The PDK used here is ASAP7 with modified .lib files: the timing, capacitance and power values were changed, while the .lef, .gds and wire RC files are unchanged. All results below are for the modified .lib, and differ from what the original PDK gives.

--- config.mk ---
export PLATFORM = asap7
export DESIGN_NAME = ex_memlane_sched
export DESIGN_NICKNAME = d
export VERILOG_FILES = /design/src/rtl/ex_memlane_sched.sv
export SDC_FILE = /design/constraint.sdc
export NUM_CORES = 1
export LEC_CHECK = 0
export ABC_CLOCK_PERIOD_IN_PS = 210
export BUFFER_PORTS_ARGS = -buffer_cell BUFx3_ASAP7_75t_R
export CAP_MARGIN = 20
export CORE_ASPECT_RATIO = 1.75
export CORE_MARGIN = 1.2
export CORE_UTILIZATION = 30
export CORNER = TC
export CTS_BUF_LIST = BUFx2_ASAP7_75t_R
export DETAILED_ROUTE_END_ITERATION = 8
export PLACE_DENSITY_LB_ADDON = 0.1
export SYNTH_ARGS = -nofsm -noshare
export SYNTH_HDL_FRONTEND = slang
export SYNTH_SLANG_ARGS = --single-unit
export TC_NLDM_LIB_FILES = /design/modified/asap7sc7p5t_AO_RVT_TT_nldm_211120.lib /design/modified/asap7sc7p5t_INVBUF_RVT_TT_nldm_220122.lib /design/modified/asap7sc7p5t_OA_RVT_TT_nldm_211120.lib /design/modified/asap7sc7p5t_SIMPLE_RVT_TT_nldm_211120.lib /design/modified/asap7sc7p5t_SEQ_RVT_TT_nldm_220123.lib
--- constraint.sdc ---
# times in ps, capacitances in fF
create_clock -name clock -period 210 [get_ports clock]
set_clock_uncertainty 5 [all_clocks]
set_input_delay 10.5 -clock clock [delete_from_list [all_inputs] [get_ports clock]]
set_output_delay 10.5 -clock clock [all_outputs]
set_load 1 [all_outputs]
--- src/rtl/ex_memlane_sched.sv ---
// ---------------------------------------------------------------------------
// ex_memlane_sched
//
// EX3 memory-lane scheduler. The bundle's lane-1 and lane-2 memory ops share
// the single L1D response port. Lane 1 is serviced first. If lane 2 also has
// an op, the lane-1 writeback ID and data are latched and the FSM moves to
// RUN2 to service lane 2. Both writebacks are then presented together in the
// cycle the bundle completes. While the bundle is incomplete, exHold stalls
// the pipeline. holdCyc counts consecutive stall cycles and saturates at 15.
//
// Ports
//   clock, reset        core clock, asynchronous active-low reset
//   opBraFlush          branch flush; cancels the current bundle
//   l1Req/l1IsLoad/l1RegId   lane-1 memory op
//   l2Req/l2IsLoad/l2RegId   lane-2 memory op
//   memDataIn           L1D return data
//   memDataOK           L1D status: 00 idle, 01 done, 10 hold, 11 fault
//   memReq/memLane      lane serviced this cycle (0 = lane 1, 1 = lane 2)
//   exHold              pipeline stall, bundle not complete
//   exFault             one-cycle memory fault pulse
//   l1ResId/l1ResVal    lane-1 writeback (ZZR_ID when no writeback)
//   l2ResId/l2ResVal    lane-2 writeback (ZZR_ID when no writeback)
//   holdCyc             consecutive hold cycles, saturating at 15
// ---------------------------------------------------------------------------
module ex_memlane_sched #(
    parameter logic [5:0] ZZR_ID = 6'h3F,
    parameter int         DATA_W = 64
) (
    input  logic              clock,
    input  logic              reset,
    input  logic              opBraFlush,
    input  logic              l1Req,
    input  logic              l1IsLoad,
    input  logic [5:0]        l1RegId,
    input  logic              l2Req,
    input  logic              l2IsLoad,
    input  logic [5:0]        l2RegId,
    input  logic [DATA_W-1:0] memDataIn,
    input  logic [1:0]        memDataOK,
    output logic              memReq,
    output logic              memLane,
    output logic              exHold,
    output logic              exFault,
    output logic [5:0]        l1ResId,
    output logic [DATA_W-1:0] l1ResVal,
    output logic [5:0]        l2ResId,
    output logic [DATA_W-1:0] l2ResVal,
    output logic [3:0]        holdCyc
);

    typedef enum logic {
        IDLE = 1'b0,
        RUN2 = 1'b1
    } state_t;

    state_t            r_state;
    logic              r_act;      // low from reset assertion to first clock after release
    logic [5:0]        r_l1Id;     // latched lane-1 writeback ID
    logic [DATA_W-1:0] r_l1Data;   // latched lane-1 load data
    logic [3:0]        r_holdCyc;

    state_t            w_next;
    logic              w_latch;
    logic [5:0]        w_l1Id;
    logic              w_ok;
    logic              w_flt;

    assign w_ok    = (memDataOK == 2'b01);
    assign w_flt   = (memDataOK == 2'b11);
    assign holdCyc = r_holdCyc;

    // Lane-1 writeback ID as produced by the current response: faults and
    // stores write nothing.
    assign w_l1Id  = (w_ok && l1IsLoad) ? l1RegId : ZZR_ID;

    always_comb begin
        w_next   = r_state;
        w_latch  = 1'b0;
        memReq   = 1'b0;
        memLane  = 1'b0;
        exHold   = 1'b0;
        exFault  = 1'b0;
        l1ResId  = ZZR_ID;
        l1ResVal = '0;
        l2ResId  = ZZR_ID;
        l2ResVal = '0;

        // r_act gates every combinational output so that asserting reset
        // silences the port immediately even if requests are still driven.
        if (!r_act) begin
            w_next = IDLE;
        end else if (opBraFlush) begin
            // Flush beats completion and fault in the same cycle.
            w_next = IDLE;
        end else if (r_state == RUN2) begin
            memReq  = 1'b1;
            memLane = 1'b1;
            if (w_ok || w_flt) begin
                exFault  = w_flt;
                l1ResId  = r_l1Id;
                l1ResVal = r_l1Data;
                l2ResId  = (w_ok && l2IsLoad) ? l2RegId : ZZR_ID;
                l2ResVal = w_ok ? memDataIn : '0;
                w_next   = IDLE;
            end else begin
                exHold = 1'b1;
            end
        end else if (l1Req) begin
            memReq = 1'b1;
            if (w_ok || w_flt) begin
                exFault = w_flt;
                if (l2Req) begin
                    // A lane-1 fault still hands over to lane 2.
                    exHold  = 1'b1;
                    w_latch = 1'b1;
                    w_next  = RUN2;
                end else begin
                    l1ResId  = w_l1Id;
                    l1ResVal = w_ok ? memDataIn : '0;
                end
            end else begin
                // 00 on a serviced lane means no response yet.
                exHold = 1'b1;
            end
        end else if (l2Req) begin
            // Lane-2-only bundle completes directly from IDLE.
            memReq  = 1'b1;
            memLane = 1'b1;
            if (w_ok || w_flt) begin
                exFault  = w_flt;
                l2ResId  = (w_ok && l2IsLoad) ? l2RegId : ZZR_ID;
                l2ResVal = w_ok ? memDataIn : '0;
            end else begin
                exHold = 1'b1;
            end
        end
    end

    always_ff @(posedge clock or negedge reset) begin
        if (!reset) begin
            r_state   <= IDLE;
            r_act     <= 1'b0;
            r_l1Id    <= ZZR_ID;
            r_l1Data  <= '0;
            r_holdCyc <= 4'd0;
        end else begin
            r_act   <= 1'b1;
            r_state <= w_next;
            if (w_latch) begin
                r_l1Id   <= w_l1Id;
                r_l1Data <= w_ok ? memDataIn : '0;
            end
            if (!exHold)
                r_holdCyc <= 4'd0;
            else if (r_holdCyc != 4'hF)
                r_holdCyc <= r_holdCyc + 4'd1;
        end
    end

endmodule
--- asap7_excerpts/config.mk ---
# From asap7/config.mk (excerpt)
# A value set with ?= is a default, which the design's own settings replace.
export DONT_USE_CELLS          = *x1p*_ASAP7* *xp*_ASAP7*
export DONT_USE_CELLS          += SDF* ICG*
export IO_PLACER_H             ?= M4
export IO_PLACER_V             ?= M5
export PLACE_DENSITY ?= 0.60
export MIN_ROUTING_LAYER       ?= M2
export MIN_CLK_ROUTING_LAYER   ?= M4
export MAX_ROUTING_LAYER       ?= M7
--- asap7_excerpts/tech.lef ---
# From asap7/lef/asap7_tech_1x_201209.lef (excerpt)
LAYER M1
  TYPE ROUTING ;
  DIRECTION VERTICAL ;
  PITCH 0.036 ;
  WIDTH 0.018 ;
END M1
LAYER M2
  TYPE ROUTING ;
  DIRECTION HORIZONTAL ;
  WIDTH 0.018 ;
  PITCH 0.045 0.036 ;
END M2
LAYER M3
  TYPE ROUTING ;
  DIRECTION VERTICAL ;
  PITCH 0.036 ;
  WIDTH 0.018 ;
END M3
LAYER M4
  TYPE ROUTING ;
  DIRECTION HORIZONTAL ;
  PITCH 0.048 ;
  WIDTH 0.024 ;
END M4
LAYER M5
  TYPE ROUTING ;
  DIRECTION VERTICAL ;
  PITCH 0.048 ;
  WIDTH 0.024 ;
END M5
LAYER M6
  TYPE ROUTING ;
  DIRECTION HORIZONTAL ;
  PITCH 0.064 ;
  WIDTH 0.032 ;
END M6
LAYER M7
  TYPE ROUTING ;
  DIRECTION VERTICAL ;
  PITCH 0.064 ;
  WIDTH 0.032 ;
  TYPE ROUTING ;
  DIRECTION VERTICAL ;
END M7
# From asap7/lef/asap7sc7p5t_28_R_1x_220121a.lef (excerpt)
SITE asap7sc7p5t
  CLASS CORE ;
  SIZE 0.054 BY 0.270 ;
END asap7sc7p5t
--- asap7_excerpts/setRC.tcl ---
# From asap7/setRC.tcl (excerpt)
# Resistance in kohm and capacitance in fF, per um of wire. Final timing uses extracted values instead.
set_layer_rc -layer M2 -resistance 4.62311E-02 -capacitance 1.84542E-01
set_layer_rc -layer M3 -resistance 3.63251E-02 -capacitance 1.53955E-01
set_layer_rc -layer M4 -resistance 2.03083E-02 -capacitance 1.89434E-01
set_layer_rc -layer M5 -resistance 1.93005E-02 -capacitance 1.71593E-01
set_layer_rc -layer M6 -resistance 1.18619E-02 -capacitance 1.76146E-01
set_layer_rc -layer M7 -resistance 1.25311E-02 -capacitance 1.47030E-01
set_wire_rc -signal -resistance 3.23151E-02 -capacitance 1.73323E-01
set_wire_rc -clock -resistance 5.13971E-02 -capacitance 1.44549E-01
--- asap7_excerpts/modified/cells.lib ---
/* Modified .lib (not the original ASAP7 values) */
/* Excerpt of the modified library that the flow read. It holds, for a selection of cell families,
   the type with the most total area after synthesis of the first run. It also covers part of the
   worst setup path after layout of the first run. Delay tables are given for some arcs of that
   path, cut to the rows and columns near its slews and loads. Of an arc's conditions, only those
   that set its delay on the path are kept. The other tables are samples, cut to their first index
   points. All files have the units and conditions of the first. Other cells, attributes and tables
   are omitted. */
/* /design/modified/asap7sc7p5t_AO_RVT_TT_nldm_211120.lib (modified) */
library (asap7sc7p5t_AO_RVT_TT_nldm_211120) {
  delay_model : table_lookup;
  capacitive_load_unit (1,ff);
  leakage_power_unit : "1pW";
  time_unit : "1ps";
  voltage_unit : "1V";
  nom_voltage : 0.7;
  lu_table_template (delay_template_7x7_x1) {
    variable_1 : input_net_transition;
    variable_2 : total_output_net_capacitance;
  }
  power_lut_template (power_template_7x7_x1) {
    variable_1 : input_transition_time;
    variable_2 : total_output_net_capacitance;
  }
  cell (AO32x1_ASAP7_75t_R) {
    area : 0.11664;
    leakage_power () {
      value : 109.432;
    }
    pin (Y) {
      direction : output;
      function : "(A1 * A2 * A3) + (B1 * B2)";
      timing () {
        related_pin : "A1";
        timing_sense : positive_unate;
        timing_type : combinational;
        when : "(A2 * A3 * B1 * !B2)";
        cell_rise (delay_template_7x7_x1) {
          index_1 ("20, 40, 80");
          index_2 ("0.72, 1.44");
          values ( \
            "20.3325, 23.1831", \
            "24.2059, 27.1116", \
            "29.4115, 32.3335" \
          );
        }
      }
      internal_power () {
        related_pin : "B2";
        when : "(!A1 * !A2 * !A3 * B1)";
        rise_power (power_template_7x7_x1) {
          index_1 ("5, 10, 20");
          index_2 ("0.72, 1.44, 2.88");
          values ( \
            "0.0862957, 0.0894256, 0.0926503", \
            "0.0841756, 0.0872693, 0.0905755", \
            "0.0809222, 0.083233, 0.0856766" \
          );
        }
      }
    }
    pin (A1) {
      direction : input;
      capacitance : 0.477279;
    }
    pin (A2) {
      direction : input;
      capacitance : 0.396028;
    }
    pin (A3) {
      direction : input;
      capacitance : 0.442061;
    }
    pin (B1) {
      direction : input;
      capacitance : 0.420898;
    }
    pin (B2) {
      direction : input;
      capacitance : 0.381076;
    }
  }
}
/* /design/modified/asap7sc7p5t_INVBUF_RVT_TT_nldm_220122.lib (modified) */
library (asap7sc7p5t_INVBUF_RVT_TT_nldm_211120) {
  lu_table_template (delay_template_7x7_x1) {
    variable_1 : input_net_transition;
    variable_2 : total_output_net_capacitance;
  }
  cell (BUFx12f_ASAP7_75t_R) {
    area : 0.26244;
    pin (Y) {
      direction : output;
      function : "A";
      timing () {
        related_pin : "A";
        timing_sense : positive_unate;
        timing_type : combinational;
        cell_rise (delay_template_7x7_x1) {
          index_1 ("20, 40");
          index_2 ("11.52, 23.04");
          values ( \
            "18.2141, 21.8178", \
            "22.1619, 25.8386" \
          );
        }
      }
    }
    pin (A) {
      direction : input;
      capacitance : 2.50688;
    }
  }
  cell (BUFx2_ASAP7_75t_R) {
    area : 0.0729;
    leakage_power () {
      value : 105.048;
    }
    pin (Y) {
      direction : output;
      function : "A";
    }
    pin (A) {
      direction : input;
      capacitance : 0.571679;
    }
  }
  cell (BUFx3_ASAP7_75t_R) {
    area : 0.08748;
    pin (Y) {
      direction : output;
      function : "A";
      timing () {
        related_pin : "A";
        timing_sense : positive_unate;
        timing_type : combinational;
        cell_rise (delay_template_7x7_x1) {
          index_1 ("5, 10");
          index_2 ("1.44, 2.88, 5.76");
          values ( \
            "12.2687, 14.1944, 17.5714", \
            "13.6864, 15.6025, 18.9774" \
          );
        }
      }
    }
    pin (A) {
      direction : input;
      capacitance : 0.673661;
    }
  }
  cell (INVx1_ASAP7_75t_R) {
    area : 0.04374;
    leakage_power () {
      value : 29.6721;
    }
    pin (Y) {
      direction : output;
      function : "!A";
      timing () {
        related_pin : "A";
        timing_sense : negative_unate;
        timing_type : combinational;
        cell_rise (delay_template_7x7_x1) {
          index_1 ("5, 10, 20");
          index_2 ("0.72, 1.44");
          values ( \
            "5.80201, 8.26665", \
            "7.30746, 9.75736", \
            "9.73829, 12.8256" \
          );
        }
      }
    }
    pin (A) {
      direction : input;
      capacitance : 0.557935;
    }
  }
}
/* /design/modified/asap7sc7p5t_OA_RVT_TT_nldm_211120.lib (modified) */
library (asap7sc7p5t_OA_RVT_TT_nldm_211120) {
  lu_table_template (delay_template_7x7_x1) {
    variable_1 : input_net_transition;
    variable_2 : total_output_net_capacitance;
  }
  cell (OA21x2_ASAP7_75t_R) {
    area : 0.10206;
    leakage_power () {
      value : 172.487;
    }
    pin (Y) {
      direction : output;
      function : "(A1 * B) + (A2 * B)";
      timing () {
        related_pin : "A1";
        timing_sense : positive_unate;
        timing_type : combinational;
        cell_rise (delay_template_7x7_x1) {
          index_1 ("5, 10, 20");
          index_2 ("1.44, 2.88");
          values ( \
            "18.9314, 22.2414", \
            "20.2964, 23.6042", \
            "23.2675, 26.5251" \
          );
        }
      }
    }
    pin (A1) {
      direction : input;
      capacitance : 0.732183;
    }
    pin (A2) {
      direction : input;
      capacitance : 0.772056;
    }
    pin (B) {
      direction : input;
      capacitance : 0.755903;
    }
  }
}
/* /design/modified/asap7sc7p5t_SIMPLE_RVT_TT_nldm_211120.lib (modified) */
library (asap7sc7p5t_SIMPLE_RVT_TT_nldm_211120) {
  lu_table_template (delay_template_7x7_x1) {
    variable_1 : input_net_transition;
    variable_2 : total_output_net_capacitance;
  }
  power_lut_template (power_template_7x7_x1) {
    variable_1 : input_transition_time;
    variable_2 : total_output_net_capacitance;
  }
  cell (AND2x2_ASAP7_75t_R) {
    area : 0.08748;
    pin (Y) {
      direction : output;
      function : "(A * B)";
      timing () {
        related_pin : "B";
        timing_sense : positive_unate;
        timing_type : combinational;
        cell_rise (delay_template_7x7_x1) {
          index_1 ("10, 20");
          index_2 ("1.44, 2.88, 5.76");
          values ( \
            "15.7815, 18.4855, 23.1884", \
            "18.0676, 20.7517, 25.4685" \
          );
        }
      }
    }
    pin (A) {
      direction : input;
      capacitance : 0.599324;
    }
    pin (B) {
      direction : input;
      capacitance : 0.652639;
    }
  }
  cell (AND3x1_ASAP7_75t_R) {
    area : 0.08748;
    leakage_power () {
      value : 75.57;
    }
    pin (Y) {
      direction : output;
      function : "(A * B * C)";
      internal_power () {
        related_pin : "C";
        rise_power (power_template_7x7_x1) {
          index_1 ("5, 10");
          index_2 ("0.72, 1.44, 2.88");
          values ( \
            "0.0874963, 0.091313, 0.0954153", \
            "0.0846191, 0.0882609, 0.0923878" \
          );
        }
      }
    }
    pin (A) {
      direction : input;
      capacitance : 0.731296;
    }
    pin (B) {
      direction : input;
      capacitance : 0.685739;
    }
    pin (C) {
      direction : input;
      capacitance : 0.68484;
    }
  }
  cell (AND4x2_ASAP7_75t_R) {
    area : 0.11664;
    pin (Y) {
      direction : output;
      function : "(A * B * C * D)";
      timing () {
        related_pin : "A";
        timing_sense : positive_unate;
        timing_type : combinational;
        cell_rise (delay_template_7x7_x1) {
          index_1 ("10, 20, 40, 80");
          index_2 ("1.44, 2.88, 5.76, 11.52");
          values ( \
            "25.3394, 28.9086, 34.6629, 44.4225", \
            "27.2561, 30.8161, 36.5641, 46.334", \
            "31.6694, 35.1974, 40.9305, 50.7167", \
            "38.3796, 41.9847, 47.8423, 57.7355" \
          );
        }
      }
    }
    pin (A) {
      direction : input;
      capacitance : 0.736686;
    }
    pin (B) {
      direction : input;
      capacitance : 0.683432;
    }
    pin (C) {
      direction : input;
      capacitance : 0.680367;
    }
    pin (D) {
      direction : input;
      capacitance : 0.701612;
    }
  }
  cell (NAND2x1_ASAP7_75t_R) {
    area : 0.08748;
    leakage_power () {
      value : 74.8131;
    }
    pin (Y) {
      direction : output;
      function : "(!A) + (!B)";
      timing () {
        related_pin : "A";
        timing_sense : negative_unate;
        timing_type : combinational;
        cell_rise (delay_template_7x7_x1) {
          index_1 ("5, 10");
          index_2 ("0.72, 1.44, 2.88");
          values ( \
            "9.96202, 12.8076, 18.3579", \
            "11.6088, 14.5478, 20.0796" \
          );
        }
      }
    }
    pin (A) {
      direction : input;
      capacitance : 0.871361;
    }
    pin (B) {
      direction : input;
      capacitance : 0.871491;
    }
  }
  cell (NOR2x1_ASAP7_75t_R) {
    area : 0.08748;
    leakage_power () {
      value : 80.4215;
    }
    pin (Y) {
      direction : output;
      function : "(!A * !B)";
      timing () {
        related_pin : "A";
        timing_sense : negative_unate;
        timing_type : combinational;
        cell_rise (delay_template_7x7_x1) {
          index_1 ("5, 10");
          index_2 ("0.72, 1.44, 2.88");
          values ( \
            "7.78677, 10.1407, 14.778", \
            "9.04829, 11.4208, 16.0822" \
          );
        }
      }
    }
    pin (A) {
      direction : input;
      capacitance : 1.27173;
    }
    pin (B) {
      direction : input;
      capacitance : 1.29182;
    }
  }
  cell (OR2x2_ASAP7_75t_R) {
    area : 0.08748;
    leakage_power () {
      value : 117.145;
    }
    pin (Y) {
      direction : output;
      function : "(A) + (B)";
      timing () {
        related_pin : "A";
        timing_sense : positive_unate;
        timing_type : combinational;
        cell_rise (delay_template_7x7_x1) {
          index_1 ("5, 10");
          index_2 ("1.44, 2.88");
          values ( \
            "15.6997, 18.5624", \
            "17.1966, 20.0729" \
          );
        }
      }
    }
    pin (A) {
      direction : input;
      capacitance : 0.486448;
    }
    pin (B) {
      direction : input;
      capacitance : 0.499933;
    }
  }
  cell (TIEHIx1_ASAP7_75t_R) {
    area : 0.04374;
    leakage_power () {
      value : 1.00836;
    }
    pin (H) {
      direction : output;
      function : "1";
    }
  }
}
/* /design/modified/asap7sc7p5t_SEQ_RVT_TT_nldm_220123.lib (modified) */
library (asap7sc7p5t_SEQ_RVT_TT_nldm_220123) {
  lu_table_template (delay_template_7x7) {
    variable_1 : input_net_transition;
    variable_2 : total_output_net_capacitance;
  }
  power_lut_template (passive_power_template_7x1) {
    variable_1 : input_transition_time;
  }
  cell (DFFASRHQNx1_ASAP7_75t_R) {
    area : 0.37908;
    leakage_power () {
      value : 233.73;
    }
    pin (QN) {
      direction : output;
      function : "IQN";
      timing () {
        related_pin : "CLK";
        timing_sense : non_unate;
        timing_type : rising_edge;
        cell_rise (delay_template_7x7) {
          index_1 ("20, 40");
          index_2 ("1.44, 2.88, 5.76");
          values ( \
            "34.4782, 39.2526, 47.1503", \
            "37.5936, 42.3741, 50.2741" \
          );
        }
      }
    }
    pin (CLK) {
      direction : input;
      capacitance : 0.467528;
      internal_power () {
        when : "(!D * !RESETN * !SETN * !QN)";
        rise_power (passive_power_template_7x1) {
          index_1 ("5, 10, 20");
          values ( \
            "0.234972, 0.232415, 0.228121" \
          );
        }
      }
    }
    pin (D) {
      direction : input;
      capacitance : 0.567296;
    }
    pin (RESETN) {
      direction : input;
      capacitance : 0.747188;
    }
    pin (SETN) {
      direction : input;
      capacitance : 1.09024;
    }
    ff (IQN,IQNN) {
      clear : "!SETN";
      clocked_on : "CLK";
      next_state : "!D";
      preset : "!RESETN";
    }
  }
}
The following results are with the modified .lib, not the original.
Word level (Yosys, flattened, before mapping) --
Cells that the tools add are included.
Word-level totals: register bits after elaboration 76, bits of input ports 85, output and inout bits 148, logic and storage cells 74
Cells by class: $add $sub $neg 1, equality and inequality tests 4, muxes and demuxes 61, reduce and logical (&&, ||, !) cells 3
Operators by type and width (count):
- $mux W64 | 14
- $mux W6 | 15
- $mux W1 | 30
- $mux W4 | 2
- $add A4 B1 Y4 const B | 1
- $ne A4 B4 Y1 const B | 1
- $eq A2 B1 Y1 const B | 1
- $eq A2 B2 Y1 const B | 1
- $logic_and A1 B1 Y1 | 2
- $ne A2 B1 Y1 const B | 1
- $logic_or A1 B1 Y1 | 1

Logic depth before layout (Yosys ltp) --
Gate-level depths: netlist of the first run.
depth after elaboration 9, mapped depth 7, mapped depth without buffers 4

Worst setup path before layout of the first run --
OpenSTA, ideal clock, no wires.
path type register to output, from reg r_act, to out l1ResId[0], arrival 149.2 ps, data required time 194.5 ps, slack 45.3 ps, cell stages (with the launch flop) 6, buffers on the path 1, cells stage by stage DFFASRHQNx1 > NOR2x1 > BUFx2 > AND5x1 > AND4x1 > AOI21x1
On the way: word-level cells in the longest chain between the ends 1
Ends and longest elaborated chain:
- start: declaration | RTL line 57 | logic r_act;
- start signal: assignment | RTL line 142 | r_act <= 1'b0;
- start signal: assignment | RTL line 147 | r_act <= 1'b1;
- $mux W6 | RTL line 90 | if (!r_act) begin
- end: declaration | RTL line 44 | output logic [5:0] l1ResId,
Every way passes these cells.

Worst setup path in the final report of the first run --
from reg r_state, to out l1ResVal[30]
On the way: word-level cells in the longest chain between the ends 3
Ends and longest elaborated chain:
- start: declaration | RTL line 56 | state_t r_state;
- start signal: assignment | RTL line 148 | r_state <= w_next;
- $mux W64 | RTL line 95 | end else if (r_state == RUN2) begin
- $mux W64 | RTL line 92 | end else if (opBraFlush) begin
- $mux W64 | RTL line 90
- end: declaration | RTL line 45 | output logic [DATA_W-1:0] l1ResVal,
Every way passes these cells.

Use of the excerpt's cells after synthesis of the first run --
Cells by type:
- DFFASRHQNx1 | count 76, area of all instances 28.810 µm²
- AND3x1 | count 131, area of all instances 11.460 µm²
- AO32x1 | count 64, area of all instances 7.465 µm²
- AND2x2 | count 66, area of all instances 5.774 µm²
- INVx1 | count 78, area of all instances 3.412 µm²
- BUFx2 | count 40, area of all instances 2.916 µm²
- BUFx3 | count 17, area of all instances 1.487 µm²
- OR2x2 | count 8, area of all instances 0.700 µm²
- NAND2x1 | count 4, area of all instances 0.350 µm²
- BUFx12f | count 1, area of all instances 0.262 µm²
- NOR2x1 | count 3, area of all instances 0.262 µm²
- OA21x2 | count 2, area of all instances 0.204 µm²
- AND4x2 | count 1, area of all instances 0.117 µm²
- TIEHIx1 | count 1, area of all instances 0.044 µm²
- other types (15) | count 114, area of all instances 12.335 µm²
- total | count 606, area of all instances 75.597 µm²

Cell delays on the worst setup path of the routed design of the first run --
Extracted parasitics: loads include the wires, and delays are computed at the effective capacitance, not at the whole load.
Launch: path type register to output, launch clock arrival 53.1 ps
Arc by arc:
- DFFASRHQNx1 | arc CLK to QN, edge in and out rise to rise, input wire delay 0.0 ps, input slew 29.8 ps, fanout 4, load capacitance 3.31 fF, arc delay 41.9 ps
- AND4x2 | arc A to Y, edge in and out rise to rise, input wire delay 0.2 ps, input slew 24.5 ps, fanout 3, load capacitance 5.23 fF, arc delay 36.3 ps
- BUFx12f | arc A to Y, edge in and out rise to rise, input wire delay 0.3 ps, input slew 25.9 ps, fanout 32, load capacitance 20.98 fF, arc delay 18.2 ps
- AO32x1 | arc A1 to Y, edge in and out rise to rise, input wire delay 13.6 ps, input slew 45.4 ps, fanout 1, load capacitance 0.75 fF, arc delay 25.0 ps
- AND2x2 | arc B to Y, edge in and out rise to rise, input wire delay 0.0 ps, input slew 10.8 ps, fanout 1, load capacitance 0.78 fF, arc delay 14.7 ps
- BUFx3 | arc A to Y, edge in and out rise to rise, input wire delay 0.0 ps, input slew 6.8 ps, fanout 1, load capacitance 1.27 fF, arc delay 12.5 ps
End of the path: arrival 216.1 ps, data required time 194.5 ps, slack -21.6 ps

The following results are with the modified .lib, not the original.
==> impl_metrics.tcl, run 1 <==
set metrics [dict create \
    start_util 0.305 \
    grt_pass1_wl_um 3850 \
    cts.sinks 76 \
    ys_warn_count 1 \
    path_class "reg2out" \
    peakVddDrop_mv 2.20 \
    dpl-instance-area_um2 100 \
    synth_cell_types 29 \
    tns_ps -1856 \
    yosysTopAreaCell "DFFASRHQNx1" \
    arrival_ps 216 \
    htreeDepth 3 \
    synth_area_leaders "DFFASRHQNx1 38%, AND3x1 15%, AO32x1 9.9%" \
    fin_util 0.478 \
    wirelength_um 2590 \
    seqCellArea_um2 28.8 \
    cts_max_path_buffers 2 \
    fin_cells 1223 \
    die_w_um 14.4 \
    hold_ws_ps 5.08 \
    timing.critical_path.required_ps 195 \
    fill_cells 1361 \
    coreArea_um2 248 \
    hold_viol_final 0 \
    drt-pass1-iter-count 4 \
    place_ws_ps 21.6 \
    drtIter0Drc 246 \
    min_period_ps 232 \
    area_delta_synth_final_pct 57.0 \
    p_leak_nw 98.0 \
    num_io_pins 233 \
    min_path_type "in2reg" \
    start_kind "register" \
    numCtsBuffers 9 \
    yosysTopAreaCellShare 0.381 \
    final_area_um2 119 \
    dieHeight_um 23.4 \
    hpwl_um 1710 \
    antenna_cells 0 \
    violations "negative setup slack" \
    grt_usage 0.0880 \
    slew_headroom 0.648 \
    grt_max_degree 77 \
    ys_seq_area_frac 0.381 \
    drive_above_1_share 0.567 \
    max_freq_mhz 4320 \
    clock-root-buffer "BUFx2" \
    syn_area_per_cell_um2 0.125 \
    cellPowerDensity_nw_per_um2 6760 \
    final_common_cell "BUFx3" \
    dieArea_um2 337 \
    slew_violations 0 \
    cts_tree "built" \
    fin_ws_ps -21.6 \
    syn_area_um2 75.6 \
    ys_seq_elements 76 \
    rsz0062_at_grt "yes" \
    path_max_fanout 32 \
    clk_latency_ps 53 \
    drc_errors 0 \
    gp_congestion 0.540 \
    status "finished with violations" \
    setup_viol_count_final 143 \
    syn_inst 606 \
    dp.cells 1020 \
    tightest_slew_ps 113 \
    mostFrequentLayoutCells "242 x BUFx3, 173 x BUFx2, 130 x AND3x1" \
    path_clk_slew_ps 30 \
    vias 7801 \
    wl_per_cell_um 2.12 \
    power.total_mw 0.802 \
    grt.overflow.total 0 \
    multi_input_area_um2 37.7 \
    fin_crit_sh 1.10 \
    nNetsFinal 1150 \
    viasPerCell 6.38 \
    rows 77 \
    drtAntennaViolNets 0 \
    portBuffers 232 \
    end_kind "output port" \
    maxCapViolCount 0 \
    grt_pass1_vias 7501 \
]
worst paths after layout:
path                       slack (ps)  cells past startpoint                       end                  start
min                                 5                      5  r_l1Data[48]$_DFFE_PN0P_          memDataIn[48]
max in group asynchronous         133                      5     r_l1Id[2]$_DFFE_PN1P_                  reset
max                               -22                      5              l1ResVal[30]      r_state$_DFF_PN0_
min reg2reg                        28                      1     r_l1Id[0]$_DFFE_PN1P_  r_l1Id[0]$_DFFE_PN1P_
min in group asynchronous          12                      5  r_l1Data[43]$_DFFE_PN0P_                  reset
max reg2reg                         4                      6  r_l1Data[25]$_DFFE_PN0P_      r_state$_DFF_PN0_
sequential cells by signal, indices dropped and copies added, names as in the netlist:
signal,flops
r_l1Data,64
holdCyc,4
r_state,1
r_act,1
r_l1Id,6
routing by layer:
layer | vias up | part of all wire | wire length, um | global-route usage
M2 | 4216 | 0.32 | 819 | 0.160
M4 | 133 | 0.074 | 193 | 0.0262
M7 | - | 0 | 0 | 0
M5 | 0 | 0.046 | 120 | 0.0316
M6 | 0 | 0 | 0 | 0
M1 | 2966 | - | - | -
M3 | 486 | 0.56 | 1460 | 0.206
critical path: stages, from the launching register on:
cell,delay (ps)
DFFASRHQNx1,42
AND4x2,36
BUFx12f,18
AO32x1,25
AND2x2,15
BUFx3,13
Yosys cell counts:
cell	count
AND2x2	66
AND3x1	131
AND4x1	14
AND4x2	1
AND5x1	1
AND5x2	1
AO21x1	3
AO21x2	64
AO22x1	1
AO32x1	64
AOI21x1	12
BUFx12f	1
BUFx2	40
BUFx3	17
BUFx4f	1
BUFx6f	8
DFFASRHQNx1	76
INVx1	78
INVx2	1
INVx3	1
NAND2x1	4
NOR2x1	3
NOR2x2	1
OA211x2	1
OA21x2	2
OR2x2	8
OR3x1	3
OR5x1	2
TIEHIx1	1
kinds of logic (layout without fill, tap and decap cells):
family | count (synthesis) | in the layout | share of synthesized area
buffers and inverters | 147 | 534 | 0.126
other | 1 | 77 | 0.000579
flip-flops | 76 | 76 | 0.381
AND/OR/NAND/NOR | 235 | 235 | 0.280
AO/OA/AOI/OAI | 147 | 147 | 0.213
what timing repair did:
item | in CTS | in global routing
resized for setup | 30 | 30
setup buffers | 12 | 5
pin swaps | 17 | 28
hold endpoints to repair | 96 | 9
hold buffers | 155 | 9
endpoints found under the setup margin | 144 | 163
cloned | 4 | 5
cell type report:
cell class / instances / area share
well taps: 154 / 0.0378
tie cells: 77 / 0.0284
inverters: 80 / 0.0301
clock buffers: 9 / 0.00553
flip-flops and latches: 76 / 0.243
clock inverters: 6 / 0.00295
repair buffers: 439 / 0.335
multi-input cells: 382 / 0.318
power breakdown:
part | internal, mW | switching (mW) | total (mW)
combinational | 0.152 | 0.142 | 0.294
clock | 0.0551 | 0.148 | 0.203
sequential | 0.293 | 0.0125 | 0.306
total | 0.500 | 0.303 | 0.802
Note: power is estimated with default switching activity, not from simulation.
==> run 2: changes to the inputs <==
- REMOVE_ABC_BUFFERS: unset -> 1
The following results are with the modified .lib, not the original.
==> run 2 against run 1 <==
Net effect:
- the flow still finishes with violations (negative setup slack)
- sequential share of layout area up 0.31 points
- final area is 1.3% lower
- clock power is essentially flat
- setup slack lost 2.0 ps
- first-iteration DRC count shrank 6.9%
- utilization fell by 0.60 points
- maximum frequency fell by 0.84%
- sequential cell count stayed put
- cell count shrank 0.98%
- hold slack got worse by 0.077 ps
- critical path type unchanged
- critical endpoint is now l2ResVal[26]
- highest routed layer unchanged
==> impl_metrics.tcl, run 2 (synthesized netlist as in run 1, its figures left out) <==
set metrics [dict create \
    status "finished with violations" \
    violations "negative setup slack" \
    viasPerCell 6.20 \
    maxCapViolCount 0 \
    largest_reg_flops 64 \
    htreeDepth 3 \
    cp_common_cell "BUFx3" \
    hold_viol_final 0 \
    grt.overflow.total 0 \
    crit_path_end "l2ResVal[26]" \
    grt_pass1_vias 7296 \
    wl_per_cell_um 2.02 \
    timing.critical_path.required_ps 195 \
    numCtsBuffers 9 \
    portBuffers 232 \
    mostFrequentLayoutCells "244 x BUFx3, 162 x BUFx2, 130 x AND3x1" \
    min_period_ps 234 \
    dieHeight_um 23.4 \
    final_common_cell "BUFx3" \
    max_freq_mhz 4280 \
    hold_ws_ps 5.00 \
    vias 7504 \
    cts.sinks 76 \
    dpl-instance-area_um2 100 \
    nNetsFinal 1137 \
    gp_congestion 0.531 \
    fin_ws_ps -23.6 \
    rr_startpoint "r_state$_DFF_PN0_" \
    tns_ps -2418 \
    drtIter0Drc 229 \
    clock-root-buffer "BUFx2" \
    grt_pass1_wl_um 3710 \
    coreArea_um2 248 \
    p_leak_nw 96.1 \
    start_util 0.305 \
    path_max_fanout 17 \
    final_area_um2 117 \
    die_w_um 14.4 \
    end_kind "output port" \
    dieArea_um2 337 \
    num_io_pins 233 \
    drive_above_1_share 0.559 \
    crit_start "r_state$_DFF_PN0_" \
    fin_util 0.472 \
    ff2ff_path_depth 6 \
    r2r_slack_ps -0.5 \
    start_kind "register" \
    rr_endpoint "r_l1Data[3]$_DFFE_PN0P_" \
    drt-pass1-iter-count 4 \
    rsz0062_at_grt "yes" \
    path_class "reg2out" \
    peakVddDrop_mv 2.18 \
    setup_viol_count_final 144 \
    clk_latency_ps 52 \
    grt_max_degree 71 \
    min_path_type "in2reg" \
    wirelength_um 2440 \
    fin_crit_sh 1.11 \
    antenna_cells 0 \
    max_stage_delay_ps 47 \
    path_cells "OA21x2 -> NOR2x2 -> BUFx3 -> BUFx12f -> AND3x1 -> BUFx3" \
    drtAntennaViolNets 0 \
    slew_violations 0 \
    crit_slowest_cell "DFFASRHQNx1" \
    cts_max_path_buffers 2 \
    arrival_ps 218 \
    hpwl_um 1660 \
    area_delta_synth_final_pct 55.0 \
    cts_tree "built" \
    tightest_slew_ps 133 \
    slew_headroom 0.584 \
    path_clk_slew_ps 29 \
    drc_errors 0 \
    top_register "r_l1Data" \
    cellPowerDensity_nw_per_um2 6760 \
    grt_usage 0.0841 \
    rows 77 \
]
run 2: cell count changes in the layout (fill, tap and decap cells not counted), sizes merged:
cell / change
BUF: -13
INV: +1
run 2: worst max-delay path, delay by kind of cell (launching register included):
kind / cells / cell delay, ps
buffers and inverters: 3 / 47
flip-flops: 1 / 47
AND/OR/NAND/NOR: 2 / 37
AO/OA/AOI/OAI: 1 / 27
run 2: power by group:
| part | internal (mW) | switching [mW] | leakage, nW | total, mW |
|---|---|---|---|---|
| combinational | 0.146 | 0.139 | 86.0 | 0.285 |
| clock | 0.0555 | 0.146 | 0.651 | 0.201 |
| sequential | 0.293 | 0.0126 | 9.41 | 0.306 |
run 2: worst min path at each step:
stage | cells after the start | slack [ps] | to | start
global route | 5 | 0.3 | r_l1Data[48]$_DFFE_PN0P_ | memDataIn[48]
finish | 5 | 5 | r_l1Data[9]$_DFFE_PN0P_ | memDataIn[9]
global placement | 1 | 29 | r_l1Id[5]$_DFFE_PN1P_ | r_l1Id[5]$_DFFE_PN1P_
detailed placement | 1 | 30 | r_l1Id[5]$_DFFE_PN1P_ | r_l1Id[5]$_DFFE_PN1P_
floorplan | 0 | -9 | r_l1Id[0]$_DFFE_PN1P_ | reset
CTS | 5 | 0.9 | r_l1Data[35]$_DFFE_PN0P_ | memDataIn[35]
run 2: through the flow:
step	power [mW]	worst slack (ps)	instances
2_1_floorplan	0.424	-157	615
5_1_grt	0.825	-33.7	1211
6_report	0.792	-23.6	1211
3_3_place_gp	0.525	18.7	1021
4_1_cts	0.786	-22.4	1193
3_5_place_dp	0.527	15.0	1021
run 2: final cells by class:
| class | instances | area [um2] |
|---|---|---|
| Clock inverter | 7 | 0.379 |
| Timing Repair Buffer | 426 | 38.1 |
| Clock buffer | 9 | 0.656 |
| Multi-Input combinational cell | 382 | 37.8 |
| Sequential cell | 76 | 28.8 |
| Inverter | 80 | 3.56 |
| Tap cell | 154 | 4.49 |
| Tie cell | 77 | 3.37 |
| Fill cell | 1347 | 131 |
run 2: routing by layer:
layer | vias up | routed length [um] | GRT usage
M7 | - | 0 | 0
M6 | 0 | 0 | 0
M5 | 0 | 106 | 0.0285
M4 | 110 | 176 | 0.0228
M3 | 453 | 1300 | 0.187
M2 | 4000 | 862 | 0.169
M1 | 2941 | - | -
run 2: what timing repair did:
action                                  in CTS  in global routing
gates cloned                                 1                  6
endpoints found under the setup margin     144                186
setup buffers                                5                  9
pin swaps                                   15                 37
hold buffers                               150                  3
hold endpoints to repair                   108                  3
gates resized for setup                     25                 33
==> run 3: changes to the inputs <==
- ABC_AREA: unset -> 0
- PLACE_DENSITY_LB_ADDON: 0.1 -> unset
The following results are with the modified .lib, not the original.
==> run 3 against run 2 <==
Net effect:
- critical path depth shrank 1
- sequential power is essentially flat
- power grew 2.4%
- the flow still finishes with violations (negative setup slack)
- largest cell class unchanged
- global-route usage grew 0.63 points
- non-clock buffer count grew 34
- hold slack lost 0.59 ps
- combinational power grew 5%
- critical endpoint is now l1ResVal[5]
==> impl_metrics.tcl, run 3 (synthesized netlist as in run 1, its figures left out) <==
set metrics [dict create \
    min-delay-start "memDataIn[7]" \
    top_register "r_l1Data" \
    rr_endpoint "r_l1Data[31]$_DFFE_PN0P_" \
    wl_per_cell_um 2.13 \
    whs_endpoint "r_l1Data[7]$_DFFE_PN0P_" \
    start_kind "register" \
    drt-pass1-iter-count 4 \
    grt_pass1_wl_um 3940 \
    timing.critical_path.required_ps 195 \
    drtIter0Drc 158 \
    crit_slowest_cell "DFFASRHQNx1" \
    path_max_fanout 35 \
    grt_pass1_vias 7412 \
    wl_m3_um 1480 \
    hold_path_depth 5 \
    area_delta_synth_final_pct 59.5 \
    cts.sinks 76 \
    clock-root-buffer "BUFx2" \
    setup_viol_count_final 211 \
    fin_util 0.486 \
    portBuffers 232 \
    gp_congestion 0.551 \
    violations "negative setup slack" \
    vias 7954 \
    cellPowerDensity_nw_per_um2 6730 \
    crit_family "simple AND/OR/NAND/NOR gates" \
    p_leak_nw 101 \
    fin_crit_sh 1.14 \
    drtAntennaViolNets 0 \
    clk_latency_ps 54 \
    grt.overflow.total 0 \
    largest_reg_flops 64 \
    min_period_ps 239 \
    coreArea_um2 248 \
    hpwl_um 1640 \
    rr_startpoint "r_state$_DFF_PN0_" \
    tightest_slew_ps 160 \
    grt_max_degree 54 \
    peakVddDrop_mv 2.04 \
    final_common_cell "BUFx3" \
    grt_usage 0.0904 \
    critical_path_buf_inv_count 2 \
    viasPerCell 6.39 \
    drive_above_1_share 0.572 \
    r2r_slack_ps -22 \
    start_util 0.305 \
    die_w_um 14.4 \
    cts_max_path_buffers 2 \
    htreeDepth 3 \
    ff2ff_path_depth 8 \
    multi_input_area_um2 37.7 \
    antenna_cells 0 \
    fill_cells 1321 \
    hold_viol_final 0 \
    rsz0062_at_grt "yes" \
    wl_m2_um 862 \
    m4WireLength_um 188 \
    hold_ws_ps 4.42 \
    max_stage_delay_ps 43 \
    path_cells "AND4x2 -> BUFx12f -> AO32x1 -> AND2x2 -> BUFx3" \
    end_kind "output port" \
    num_io_pins 233 \
    dieHeight_um 23.4 \
    rows 77 \
    arrival_ps 223 \
    seqCellArea_um2 28.8 \
    wirelength_um 2650 \
    cts_tree "built" \
    nNetsFinal 1171 \
    dieArea_um2 337 \
    slew_headroom 0.500 \
    max_freq_mhz 4190 \
    status "finished with violations" \
    maxCapViolCount 0 \
    path_clk_slew_ps 33 \
    min_path_type "in2reg" \
    drc_errors 0 \
    mostFrequentLayoutCells "253 x BUFx3, 176 x BUFx2, 131 x AND3x1" \
    numCtsBuffers 9 \
    fin_ws_ps -28.7 \
    path_class "reg2out" \
    slew_violations 0 \
]
==> run 3: cell count changes in the layout (fill, tap and decap cells not counted), sizes merged <==
cell,delta
BUF,+34
INV,-1
==> run 3: worst max path at each step <==
| stage | cells after the start | from | to |
|---|---|---|---|
| 2_1_floorplan | 4 | r_act$_DFF_PN0_ | r_l1Data[0]$_DFFE_PN0P_ |
| 3_3_place_gp | 6 | r_state$_DFF_PN0_ | l1ResVal[62] |
| 3_5_place_dp | 6 | r_state$_DFF_PN0_ | l1ResVal[36] |
| 4_1_cts | 4 | r_act$_DFF_PN0_ | l2ResId[3] |
| 5_1_grt | 5 | r_state$_DFF_PN0_ | l1ResVal[36] |
| 6_report | 5 | r_state$_DFF_PN0_ | l1ResVal[5] |
==> run 3: what timing repair did <==
item                                    CTS  global route
hold endpoints to repair                113            15
endpoints found under the setup margin  144           163
pin swaps                                15            54
hold buffers                            159            15
setup buffers                             5            18
gates cloned                              6             7
resized for setup                        31            47
==> run 3: cell type report <==
type / count / area share
tap: 154 / 0.0372
timing repair buffer: 460 / 0.345
clock buffer: 9 / 0.00544
sequential: 76 / 0.239
clock inverter: 6 / 0.00290
inverter: 80 / 0.0295
tie: 77 / 0.0279
multi-input combinational: 382 / 0.313
==> run 3: tightest hold or removal path, cell delays in order <==
cell and delay, ps:
BUFx2 12, BUFx3 14, BUFx2 14, AND3x1 10
AO21x2 15
==> run 3: metal layers <==
metal,part of all wire,GRT usage,vias up
M5,0.048,0.0323,0
M6,0,0,0
M1,-,-,3008
M7,0,0,-
M2,0.32,0.168,4300
M3,0.56,0.211,499
M4,0.071,0.0233,147
==> run 3: power breakdown <==
| group | internal (mW) | total, mW | switching, mW |
|---|---|---|---|
| Combinational | 0.155 | 0.299 | 0.144 |
| Sequential | 0.293 | 0.305 | 0.0124 |
| Clock | 0.0555 | 0.206 | 0.151 |
| Total | 0.504 | 0.811 | 0.307 |
==> run 3: stage by stage <==
stage	instances	setup TNS, ps	total power, mW	setup slack [ps]	cell area [um2]
global placement	1023	0	0.528	20.1	101
detailed placement	1023	0	0.529	18.7	101
finish	1244	-3623	0.811	-28.7	121
global route	1244	-5358	0.843	-36.7	121
floorplan	615	-21642	0.424	-157	73.0
CTS	1208	-2522	0.795	-22.8	116
